==> src/rtl/vx_cache_req_arb.sv <==
// Cache request arbiter: grants one valid lane per cycle (round-robin or fixed
// priority) into a small FIFO that feeds a single downstream request port.
module vx_cache_req_arb #(
   parameter int NUM_REQS   = 4,
   parameter int DATA_WIDTH = 32,
   parameter int ADDR_WIDTH = 30,
   parameter int TAG_WIDTH  = 8,
   parameter int DATA_SIZE  = DATA_WIDTH / 8,
   parameter int BUF_DEPTH  = 2,
   parameter int RR_EN      = 1,
   localparam int LANE_BITS = (NUM_REQS > 1) ? $clog2(NUM_REQS) : 1,
   localparam int CNT_BITS  = $clog2(BUF_DEPTH + 1)
) (
   input  logic                              clk_i,
   input  logic                              rst_ni,
   input  logic [NUM_REQS-1:0]               req_valid_i,
   input  logic [NUM_REQS-1:0]               req_rw_i,
   input  logic [NUM_REQS*DATA_SIZE-1:0]     req_byteen_i,
   input  logic [NUM_REQS*ADDR_WIDTH-1:0]    req_addr_i,
   input  logic [NUM_REQS*DATA_WIDTH-1:0]    req_data_i,
   input  logic [NUM_REQS*TAG_WIDTH-1:0]     req_tag_i,
   output logic [NUM_REQS-1:0]               req_ready_o,
   output logic                              out_valid_o,
   output logic                              out_rw_o,
   output logic [DATA_SIZE-1:0]              out_byteen_o,
   output logic [ADDR_WIDTH-1:0]             out_addr_o,
   output logic [DATA_WIDTH-1:0]             out_data_o,
   output logic [TAG_WIDTH+LANE_BITS-1:0]    out_tag_o,
   input  logic                              out_ready_i,
   output logic [CNT_BITS-1:0]               count_o
);
   localparam int PTR_BITS = $clog2(BUF_DEPTH);
   localparam int OTAG_W   = TAG_WIDTH + LANE_BITS;
   localparam int ENT_W    = 1 + DATA_SIZE + ADDR_WIDTH + DATA_WIDTH + OTAG_W;

   logic [LANE_BITS-1:0] last_grant;
   logic [LANE_BITS-1:0] cand;
   logic [LANE_BITS-1:0] grant_idx;
   logic [NUM_REQS-1:0]  grant;
   logic                 found;
   logic                 full;
   logic                 push;
   logic                 pop;
   logic [PTR_BITS-1:0]  wr_ptr;
   logic [PTR_BITS-1:0]  rd_ptr;
   logic [ENT_W-1:0]     ent_p0;
   logic [ENT_W-1:0]     ent_p1;
   logic [ENT_W-1:0]     mem [BUF_DEPTH];

   // Arbitration: scan lanes starting just past the last winner (or from lane 0)
   always_comb begin
      grant     = '0;
      grant_idx = '0;
      found     = 1'b0;
      cand      = '0;
      for (int k = 0; k < NUM_REQS; k++) begin
         if (RR_EN != 0) cand = LANE_BITS'((int'(last_grant) + 1 + k) % NUM_REQS);
         else            cand = LANE_BITS'(k);
         if (!found && req_valid_i[cand]) begin
            found     = 1'b1;
            grant_idx = cand;
         end
      end
      if (found) grant[grant_idx] = 1'b1;
   end

   // A full queue blocks input regardless of a same-cycle pop
   assign full        = (count_o == CNT_BITS'(BUF_DEPTH));
   assign req_ready_o = (rst_ni && !full) ? grant : '0;
   assign push        = |req_ready_o;
   assign pop         = out_valid_o && out_ready_i;

   // Stage p0: granted lane packed into a queue entry, lane index above the tag
   assign ent_p0 = {req_rw_i[grant_idx],
                    req_byteen_i[int'(grant_idx)*DATA_SIZE +: DATA_SIZE],
                    req_addr_i[int'(grant_idx)*ADDR_WIDTH +: ADDR_WIDTH],
                    req_data_i[int'(grant_idx)*DATA_WIDTH +: DATA_WIDTH],
                    grant_idx,
                    req_tag_i[int'(grant_idx)*TAG_WIDTH +: TAG_WIDTH]};

   always_ff @(posedge clk_i) begin
      if (push) mem[wr_ptr] <= ent_p0;
   end

   always_ff @(posedge clk_i or negedge rst_ni) begin
      if (!rst_ni) begin
         wr_ptr     <= '0;
         rd_ptr     <= '0;
         count_o    <= '0;
         last_grant <= LANE_BITS'(NUM_REQS - 1);
      end else begin
         if (push) begin
            wr_ptr     <= wr_ptr + PTR_BITS'(1);
            last_grant <= grant_idx;
         end
         if (pop) rd_ptr <= rd_ptr + PTR_BITS'(1);
         case ({push, pop})
            2'b10:   count_o <= count_o + CNT_BITS'(1);
            2'b01:   count_o <= count_o - CNT_BITS'(1);
            default: ;
         endcase
      end
   end

   // Stage p1: queue head drives the downstream port
   assign ent_p1      = mem[rd_ptr];
   assign out_valid_o = (count_o != '0);
   assign {out_rw_o, out_byteen_o, out_addr_o, out_data_o, out_tag_o} = ent_p1;

endmodule
==> config.mk <==
export PLATFORM = asap7
export DESIGN_NAME = vx_cache_req_arb
export DESIGN_NICKNAME = d
export VERILOG_FILES = /design/src/rtl/vx_cache_req_arb.sv
export SDC_FILE = /design/constraint.sdc
export NUM_CORES = 1
export LEC_CHECK = 0
export BUFFER_PORTS_ARGS = -buffer_cell BUFx2_ASAP7_75t_R
export CORE_MARGIN = 1
export CORE_UTILIZATION = 50
export CORNER = BC
export CTS_BUF_LIST = BUFx8_ASAP7_75t_R
export DETAILED_ROUTE_END_ITERATION = 7
export PLACE_DENSITY = 0.89
export SYNTH_ARGS = -nofsm -noshare
export SYNTH_HDL_FRONTEND = slang
export SYNTH_SLANG_ARGS = --single-unit
==> constraint.sdc <==
# times in ps, capacitances in fF
create_clock -name clk_i -period 370 [get_ports clk_i]
set_input_delay 37 -clock clk_i [delete_from_list [all_inputs] [get_ports clk_i]]
set_output_delay 37 -clock clk_i [all_outputs]
set_load 3 [all_outputs]
==> key figures, run 1 <==
Outcome
  – Run status: completed

Global route
  – Wire length of the first global-routing pass: 7.01 mm
  – Vias in the first global route: 13500
  – Pin count of the biggest net entering global routing: 80
  – Total global-route track usage: 0.126
  – Total grt overflow: 0

Critical path
  – Data required, critical path: approximately 330 ps
  – Reg-to-reg slack, setup: 57 ps
  – Data arrival at the endpoint of the critical path: 326 ps
  – End of the worst register-to-register path: mem[1][16]
  – Worst setup path category: reg -> out
  – Crit path launch type: flop
  – Setup crit end kind: primary output
  – Maximum fanout along the worst path: 54
  – Critical R2R Launch: last_grant[0]
  – Depth of the most critical reg-to-reg path: 6

STA
  – Clk_skew: 4.79 ps
  – Final sum of negative setup slack: 0 ps
  – RSZ-0062 raised after global routing: no
  – Worst slew slack as a fraction of its limit: 0.356
  – Final period utilization: 0.980
  – Highest attainable clock frequency: about 2800 MHz
  – Final min period: between 300 and 400 ps
  – Endpoints failing setup: 0
  – Worst Max-Slew Pin Slew: just over 200 ps
  – Total count of max-transition violations in the final report: 0
  – Final hold violation count: 0

Detailed routing
  – Number of nets with antenna violations after routing: 0
  – Violation count after the first detailed-route iteration: 481
  – M3 WL post-DR: 2.13 mm
  – Total via count in the routed design: roughly 14000
  – Wire length on M2: 1.57 mm
  – Top routing layer in use: M5
  – Routed length on M4: 679 um
  – DRT Wirelength: approximately 4.7 mm
  – Average detailed-routed wire length per instance: 2.69 um
  – DRC errors left: 0
  – Avg Vias per Cell: between 8 and 9
  – Total iterations of the first detailed-routing run: 4

Power
  – Power Dens Cells: about 28000 nW/um^2
  – IR drop worst, VDD: 9.72 mV
  – Static leakage: roughly 120 nW
  – Total chip power: 5.81 mW

Logic synthesis
  – Leading post-synthesis cells by instance count: 232 x OA21x2_ASAP7_75t_R, 154 x DFFHQNx1_ASAP7_75t_R, 150 x AO31x2_ASAP7_75t_R, 116 x BUFx2_ASAP7_75t_R, 83 x NAND2x1_ASAP7_75t_R
  – Total of flip-flops plus latches after synthesis: 160
  – Most used flip-flop cell after synthesis: DFFHQNx1_ASAP7_75t_R
  – Average cell area after synthesis: between 0.1 and 0.15 sq um
  – Yosys top cell area share: 0.254
  – Post-synthesis instance area: 177 sq um
  – Number of library cell types mapped by synthesis: 30
  – Async set-reset flop share out of synthesis: 0.0375
  – Most area-hungry cell type in the Yosys netlist: DFFHQNx1_ASAP7_75t_R
  – Post-synthesis sequential area ratio: 0.267
  – Count leader, synth: OA21x2_ASAP7_75t_R
  – Mapped Cells: 1273
  – Count of synthesis-stage warnings from yosys: 1
  – Biggest area contributors in the synthesized netlist: DFFHQNx1_ASAP7_75t_R 25%, AO31x2_ASAP7_75t_R 20%, OA21x2_ASAP7_75t_R 13%

Clock network
  – Clock sinks: 160
  – Clock-pin slew reported for the worst setup and hold paths after clock tree synthesis: 18 ps
  – Count of buffers added by post-CTS timing repair for setup: 0
  – Number of buffers created by CTS: 17
  – Maximum level of the CTS H-tree: 4
  – Cts repair resizes: 0
  – Clk root buf: BUFx8_ASAP7_75t_R
  – Clock latency on the worst-skew pair: 51 ps
  – TritonCTS clock tree: done
  – Maximum buffer depth of the clock tree: 2

Floorplanning
  – Die Ht: 20.8 um
  – Initial core utilization: 0.506
  – Area enclosed by the die boundary: 432 sq um
  – I/O pin cnt: 391
  – Core area: 349 sq um
  – Std-Cell Rows: 69
  – Horiz. Die Dim: 20.8 um

Worst hold path
  – Type of the worst min-delay path: in -> async

Cells and area
  – Register Area: 47.2 sq um
  – Antenna cell count: 0
  – Multi-input combinational cell area: approximately 110 sq um
  – Number of nets in the finished design: 1886
  – Fraction of layout cells with a size suffix above 1: 0.591
  – Filler Cells Inserted: 1645
  – Area added between synthesis and finish: 16.3%

Placed design
  – Count of input and output buffers: 390
  – Hpwl dp: 3.39 mm
  – Weighted congestion at the end of routability-driven global placement: just under 0.6

Flow run
  – Max Cap Viol: 0
[per-stage QoR]
| stage | utilization | instances | instance area (sq um) | setup WS, ps | hold WS (ps) |
|---|---|---|---|---|---|
| 2_1_floorplan | - | 1278 | 177 | 144 | 11.2 |
| 3_3_place_gp | 0.572 | 1696 | 200 | 91.9 | 41.5 |
| 3_5_place_dp | 0.572 | 1696 | 200 | 89.0 | 41.6 |
| 4_1_cts | 0.588 | 1730 | 205 | 44.3 | 3.68 |
| 5_1_grt | 0.588 | 1730 | 205 | 3.89 | 4.58 |
| 6_report | 0.588 | 1730 | 205 | 7.45 | 4.29 |
[how the worst max path moves through the flow]
| stage | start | to | cells past startpoint |
|---|---|---|---|
| 2_1_floorplan | last_grant[1] | req_ready_o[0] | 7 |
| 3_3_place_gp | last_grant[0] | mem[1][16] | 6 |
| 3_5_place_dp | last_grant[0] | mem[1][16] | 6 |
| 4_1_cts | last_grant[1] | req_ready_o[0] | 4 |
| 5_1_grt | last_grant[1] | req_ready_o[3] | 5 |
| 6_report | last_grant[1] | req_ready_o[1] | 5 |
[report_power, final]
| part | switching, mW | internal (mW) |
|---|---|---|
| Clock | 0.298 | 0.240 |
| Combinational | 1.92 | 1.85 |
| Sequential | 0.223 | 1.28 |
| Total | 2.44 | 3.37 |
[registers in the layout, summed over array words and instances (netlist names)]
name and count:
last_grant 2, wr_ptr 1, rd_ptr 1, mem 154, count_o 2
[kinds of logic (layout without fill, tap and decap cells)]
group / Yosys count / after routing / synth area share
simple gates: 411 / 411 / 0.228
xor+xnor: 4 / 4 / 0.00363
compound gates: 466 / 466 / 0.400
flops: 160 / 160 / 0.267
other cells: 1 / 6 / 0.000248
buf+inv: 231 / 545 / 0.102
[critical path, cell delays in order (launching register included)]
cell,delay [ps]
DFFASRHQNx1_ASAP7_75t_R,79
NAND2x2_ASAP7_75t_R,34
BUFx6f_ASAP7_75t_R,30
NAND2x1_ASAP7_75t_R,40
AND3x1_ASAP7_75t_R,24
BUFx2_ASAP7_75t_R,17
[layout by cell type (no fill, tap or decap), drive strengths merged]
cell type,synthesis,final
BUF,149,448
OA21,232,232
DFFHQN,154,154
AO31,150,150
INV,82,92
NAND2,84,84
NOR2,82,82
AND2,81,81
OR4,77,77
AND4,77,77
AO221,75,75
DFFASRHQN,6,6
TIEHI,1,6
CKINVDC,0,5
XNOR2,4,4
AND3,3,3
AO21,3,3
OR3,3,3
OR2,2,2
OA211,2,2
OAI21,2,2
AO22,1,1
AOI21,1,1
NAND3,1,1
NOR3,1,1
[routing by layer]
layer,global-route usage,up-vias
M5,0.0444,0
M4,0.0476,271
M6,0,0
M2,0.281,7379
M1,-,5287
M7,0,-
M3,0.245,1290
[what timing repair did]
| action | CTS | global route |
|---|---|---|
| endpoints found under the hold margin | 6 | 0 |
| setup endpoints to repair | 0 | 0 |
| hold buffers | 2 | 0 |
[area by class of cell]
cell class                 count  area share
multi-input combinational    881       0.545
sequential                   160       0.230
timing repair buffer         431       0.160
tap                          138      0.0196
inverter                      82      0.0175
clock buffer                  17      0.0145
clock inverter                15      0.0126
tie                            6     0.00128
Power figures use the tool's default switching activity.
==> run 2: changes to the inputs <==
==> config.mk (replaced) <==
export PLATFORM = asap7
export DESIGN_NAME = vx_cache_req_arb
export DESIGN_NICKNAME = d
export VERILOG_FILES = /design/src/rtl/vx_cache_req_arb.sv
export SDC_FILE = /design/constraint.sdc
export NUM_CORES = 1
export LEC_CHECK = 0
export BUFFER_PORTS_ARGS = -buffer_cell BUFx4_ASAP7_75t_R
export CORE_MARGIN = 1
export CORE_UTILIZATION = 50
export CORNER = BC
export CTS_BUF_LIST = BUFx8_ASAP7_75t_R
export DETAILED_ROUTE_END_ITERATION = 7
export PLACE_DENSITY = 0.92
export SYNTH_ARGS = -nofsm -noshare
export SYNTH_HDL_FRONTEND = slang
export SYNTH_SLANG_ARGS = --single-unit
==> constraint.sdc (replaced) <==
# times in ps, capacitances in fF
create_clock -name clk_i -period 300 [get_ports clk_i]
set_input_delay 30 -clock clk_i [delete_from_list [all_inputs] [get_ports clk_i]]
set_output_delay 30 -clock clk_i [all_outputs]
set_load 3 [all_outputs]
==> run 2 against run 1 <==
  * Register-to-register slack worse by 51 ps
  * Non-clock buffer count up 13
  * Routed wire length about the same
  * Count of clock-buffer cells in the layout unchanged
  * Critical path depth unchanged
==> key figures, run 2 (synthesized netlist as in run 1, its figures left out) <==
Cells and area
  – Regs by FF count: mem x154, count_o x2, last_grant x2
  – Flip-flop count of the largest register, all copies and words added: 154
  – Final design utilization: 0.625
  – Antenna cell count: 0
  – Number of nets in the finished design: 1900
  – Top library cells by usage in the layout, fill and taps aside: 390 x BUFx4_ASAP7_75t_R, 233 x OA21x2_ASAP7_75t_R, 154 x DFFHQNx1_ASAP7_75t_R
  – Final design instance area without fill: 218 sq um
  – Filler Cells Inserted: approximately 1500
  – Most common library cell in the layout ignoring fill and taps: BUFx4_ASAP7_75t_R
  – Fraction of layout cells with a size suffix above 1: 0.594
  – Area added between synthesis and finish: 23.5%
  – Register containing the most flip-flops in the final layout: mem

Power
  – Static leakage: 134 nW
  – Total chip power: 7.49 mW
  – IR drop worst, VDD: 10.5 mV
  – Power Dens Cells: 34300 nW/um^2

Detailed routing
  – Total iterations of the first detailed-routing run: 5
  – Avg Vias per Cell: 8.06
  – DRT Wirelength: between 4 and 5 mm
  – DRC errors left: 0
  – Violation count after the first detailed-route iteration: 354
  – Average detailed-routed wire length per instance: between 2 and 3 um
  – Number of nets with antenna violations after routing: 0
  – Total via count in the routed design: 14000

STA
  – Final min period: 295 ps
  – Worst Max-Slew Pin Slew: 279 ps
  – RSZ-0062 raised after global routing: no
  – Final period utilization: 0.983
  – Endpoints failing setup: 0
  – Highest attainable clock frequency: 3390 MHz
  – Final hold violation count: 0
  – Clk_skew: around 4.8 ps
  – Final sum of negative setup slack: 0 ps
  – Total count of max-transition violations in the final report: 0
  – Worst slew slack as a fraction of its limit: 0.130

Global route
  – Total global-route track usage: 0.126
  – Pin count of the biggest net entering global routing: 84
  – Total grt overflow: 0
  – Vias in the first global route: ~14000
  – Wire length of the first global-routing pass: a little over 7 mm

Clock network
  – Clock sinks: 160
  – TritonCTS clock tree: done
  – Number of buffers created by CTS: 17
  – Maximum buffer depth of the clock tree: 2
  – Clk root buf: BUFx8_ASAP7_75t_R
  – Clock-pin slew reported for the worst setup and hold paths after clock tree synthesis: 19 ps
  – Clock latency on the worst-skew pair: 50 ps
  – Maximum level of the CTS H-tree: 4

Placed design
  – Hpwl dp: ~3.5 mm
  – Instance area after placement: 213 sq um
  – Count of input and output buffers: 390
  – Weighted congestion at the end of routability-driven global placement: just under 0.6

Critical path
  – Setup crit end kind: flop
  – Data required, critical path: 340 ps
  – End of the worst register-to-register path: mem[1][72]
  – Maximum fanout along the worst path: 75
  – Worst setup path category: reg -> reg
  – Data arrival at the endpoint of the critical path: 334 ps
  – Crit path launch type: flop
  – Critical R2R Launch: last_grant[1]
  – Depth of the most critical reg-to-reg path: 5
  – Reg-to-reg slack, setup: between 5 and 6 ps

Worst hold path
  – Type of the worst min-delay path: in -> async

Flow run
  – Max Cap Viol: 0

Floorplanning
  – Std-Cell Rows: 69
  – Horiz. Die Dim: 20.8 um
  – Initial core utilization: 0.506
  – I/O pin cnt: roughly 390
  – Area enclosed by the die boundary: 432 sq um
  – Die Ht: 20.8 um
  – Core area: ~350 sq um

Outcome
  – Run status: completed
run 2: cell types whose count changed in the layout (fill, tap and decap cells not counted), sizes merged:
cell | before | now
BUF | 448 | 461
CKINVDC | 5 | 3
INV | 92 | 94
OA21 | 232 | 233
run 2: cell type report:
class                      count  area, sq um  area share
timing repair buffer         444         46.1       0.211
sequential                   160         47.2       0.216
clock inverter                15         2.01     0.00922
tap                          138         4.02      0.0184
clock buffer                  17         2.97      0.0136
tie                            6        0.262     0.00120
inverter                      82         3.59      0.0164
multi-input combinational    882          112       0.514
run 2: through the flow:
step | cells | setup WS, ps | hold slack, ps
final | 1744 | 5.22 | 3.08
after global routing | 1744 | 1.66 | 0.267
after CTS | 1741 | 1.13 | 1.76
after detailed placement | 1706 | 42.9 | 34.6
after global placement | 1706 | 45.4 | 34.7
after floorplan | 1278 | 81.2 | 4.21
run 2: what timing repair did:
action	4_1_cts	5_1_grt
resized for setup	0	1
gates cloned	0	1
pin swaps	0	1
setup buffers	1	2
hold endpoints to repair	6	0
setup endpoints to repair	1	24
hold buffers	2	0
run 2: worst max-delay path, stage by stage, from the launching register on:
cell and delay [ps]:
DFFASRHQNx1_ASAP7_75t_R 60, NAND3x2_ASAP7_75t_R 19, BUFx3_ASAP7_75t_R 40, AND4x1_ASAP7_75t_R 46, OR4x1_ASAP7_75t_R 20, AO31x2_ASAP7_75t_R 17
run 2: worst max-delay path by stage:
stage / startpoint / cells past startpoint / end / slack, ps
floorplan: last_grant[1] / 7 / req_ready_o[0] / 81
global placement: last_grant[1] / 5 / mem[1][51] / 45
detailed placement: last_grant[0] / 6 / mem[1][3] / 43
CTS: last_grant[0] / 6 / req_ready_o[1] / 1
global route: last_grant[1] / 6 / req_ready_o[0] / 2
finish: last_grant[1] / 5 / mem[1][72] / 5
run 2: report_power, final:
group	internal (mW)	switching, mW
sequential	1.58	0.257
combinational	2.61	2.40
clock	0.290	0.349
run 2: metal layers:
| layer | up-vias | track usage | wire [um] |
|---|---|---|---|
| M7 | - | 0 | 0 |
| M6 | 0 | 0 | 5 |
| M1 | 5317 | - | - |
| M5 | 4 | 0.0372 | 243 |
| M2 | 7407 | 0.271 | 1590 |
| M3 | 1069 | 0.262 | 2230 |
| M4 | 251 | 0.0438 | 585 |
==> run 3: changes to the inputs <==
--- a/config.mk
+++ b/config.mk
@@ -12,6 +12,7 @@
 export CTS_BUF_LIST = BUFx8_ASAP7_75t_R
 export DETAILED_ROUTE_END_ITERATION = 7
 export PLACE_DENSITY = 0.92
+export RECOVER_POWER = 50
 export SYNTH_ARGS = -nofsm -noshare
 export SYNTH_HDL_FRONTEND = slang
 export SYNTH_SLANG_ARGS = --single-unit
==> run 3 against run 2 <==
  * First-iteration DRC count shrank 3.1%
  * Clock skew barely moved
  * Sequential share of layout area barely moved
  * Global-route usage stayed put
  * Count of clock-buffer cells in the layout stayed put
  * Critical path depth unchanged
  * Setup slack gained 3.1 ps
  * Combinational power about the same
  * Sequential power barely moved
  * Total power fell by 0.23%
  * Final cell count is the same
  * Maximum frequency grew 1.1%
  * Largest power group unchanged
==> key figures, run 3 (synthesized netlist as in run 1, its figures left out) <==
STA
  – Worst hold slack across all endpoints: around 3.5 ps
  – Endpoints failing setup: 0
  – Final min period: 292 ps
  – Total count of max-transition violations in the final report: 0
  – Final hold violation count: 0
  – RSZ-0062 raised after global routing: no
  – Highest attainable clock frequency: about 3400 MHz
  – Final period utilization: 0.972
  – Final sum of negative setup slack: 0 ps
  – Worst slew slack as a fraction of its limit: 0.116
  – Clk_skew: 4.77 ps
  – Worst Max-Slew Pin Slew: 283 ps

Detailed routing
  – Total iterations of the first detailed-routing run: 4
  – DRT Wirelength: between 4 and 5 mm
  – Number of nets with antenna violations after routing: 0
  – Total via count in the routed design: around 14000
  – Average detailed-routed wire length per instance: 2.67 um
  – DRC errors left: 0
  – Violation count after the first detailed-route iteration: 343
  – Avg Vias per Cell: 8.13

Cells and area
  – Top library cells by usage in the layout, fill and taps aside: 390 x BUFx4_ASAP7_75t_R, 233 x OA21x2_ASAP7_75t_R, 154 x DFFHQNx1_ASAP7_75t_R
  – Flip-flop count of the largest register, all copies and words added: 154
  – Regs by FF count: mem x154, count_o x2, last_grant x2
  – Fraction of layout cells with a size suffix above 1: 0.593
  – Most common library cell in the layout ignoring fill and taps: BUFx4_ASAP7_75t_R
  – Number of nets in the finished design: 1900
  – Antenna cell count: 0
  – Final design utilization: 0.624
  – Register containing the most flip-flops in the final layout: mem
  – Final design instance area without fill: 218 sq um
  – Area added between synthesis and finish: 23.2%

Critical path
  – Maximum fanout along the worst path: 75
  – Data arrival at the endpoint of the critical path: 331 ps
  – Depth of the most critical reg-to-reg path: 5
  – Data required, critical path: 339 ps
  – Reg-to-reg slack, setup: about 8.3 ps
  – Setup crit end kind: flop
  – Worst setup path category: reg -> reg
  – Critical R2R Launch: last_grant[1]
  – End of the worst register-to-register path: mem[1][72]
  – Crit path launch type: flop

Floorplanning
  – Horiz. Die Dim: 20.8 um
  – Area enclosed by the die boundary: 432 sq um
  – I/O pin cnt: between 300 and 400
  – Std-Cell Rows: slightly below 70
  – Core area: 349 sq um
  – Initial core utilization: 0.506
  – Die Ht: 20.8 um

Power
  – Power Dens Cells: 34300 nW/um^2
  – Portion of total power attributed to the clock network: 0.085
  – Seq pwr share: 0.246
  – IR drop worst, VDD: 10.7 mV
  – Share of total power consumed by net switching: 0.402
  – Combinational group share of total power: 0.669
  – Psw: 3.00 mW
  – Static leakage: 133 nW
  – Pint: around 4.5 mW

Outcome
  – Run status: completed

Global route
  – Wire length of the first global-routing pass: around 7 mm
  – Total grt overflow: 0
  – Vias in the first global route: 13600
  – Pin count of the biggest net entering global routing: 84
  – Total global-route track usage: 0.126

Flow run
  – Max Cap Viol: 0

Clock network
  – Number of buffers created by CTS: 17
  – Clk root buf: BUFx8_ASAP7_75t_R
  – Maximum buffer depth of the clock tree: 2
  – Clock sinks: 160
  – Clock latency on the worst-skew pair: 50 ps
  – Maximum level of the CTS H-tree: 4
  – Clock-pin slew reported for the worst setup and hold paths after clock tree synthesis: 19 ps
  – TritonCTS clock tree: done

Placed design
  – Hpwl dp: 3.49 mm
  – Count of input and output buffers: 390
  – Instance area after placement: 213 sq um
  – Weighted congestion at the end of routability-driven global placement: around 0.58

Worst hold path
  – Type of the worst min-delay path: in -> async
[run 3: power by group through the flow]
stage                     Sequential [mW]  Combinational, mW  Clock, mW
after detailed placement             1.88               4.94          0
final                                1.84               5.00      0.638
after global routing                 1.86               5.14      0.665
after global placement               1.87               4.88          0
after CTS                            1.85               4.96      0.641
after floorplan                      1.84               4.01          0
[run 3: metrics by stage]
stage	std cells	total power [mW]	worst slack (ps)
2_1_floorplan	1278	5.84	81.2
3_3_place_gp	1706	6.75	45.4
3_5_place_dp	1706	6.81	42.9
4_1_cts	1741	7.45	1.13
5_1_grt	1744	7.67	1.66
6_report	1744	7.47	8.34
[run 3: repair_timing]
action | 4_1_cts | 5_1_grt
gates resized for setup | 0 | 1
hold endpoints to repair | 6 | 0
pin swaps | 0 | 1
setup endpoints to repair | 1 | 24
gates cloned | 0 | 1
setup buffers | 1 | 2
hold buffers | 2 | 0
[run 3: cell type report]
type	count	area, sq um
clock inverters	15	2.01
tie cells	6	0.262
fillers	1554	131
multi-input cells	882	112
well taps	138	4.02
flip-flops and latches	160	47.2
clock buffers	17	2.97
repair buffers	444	45.7
inverters	82	3.59
[run 3: worst max-delay path, stage by stage, from the launching register on]
cell,delay (ps)
DFFASRHQNx1_ASAP7_75t_R,60
NAND3x2_ASAP7_75t_R,19
BUFx3_ASAP7_75t_R,42
AND4x1_ASAP7_75t_R,45
OR4x1_ASAP7_75t_R,20
AO31x2_ASAP7_75t_R,17
[run 3: worst max path at each step]
stage,from,endpoint,depth (start not counted)
CTS,last_grant[0],req_ready_o[1],6
finish,last_grant[1],mem[1][72],5
global placement,last_grant[1],mem[1][51],5
detailed placement,last_grant[0],mem[1][3],6
global route,last_grant[1],req_ready_o[0],6
floorplan,last_grant[1],req_ready_o[0],7
[run 3: routing by layer]
| metal | wire length [um] | track usage | part of all wire | vias up |
|---|---|---|---|---|
| M7 | 0 | 0 | 0 | - |
| M6 | 5 | 0 | 0.0011 | 0 |
| M5 | 243 | 0.0372 | 0.052 | 2 |
| M4 | 597 | 0.0438 | 0.13 | 254 |
| M3 | 2240 | 0.262 | 0.48 | 1138 |
| M2 | 1580 | 0.271 | 0.34 | 7462 |
| M1 | - | - | - | 5317 |
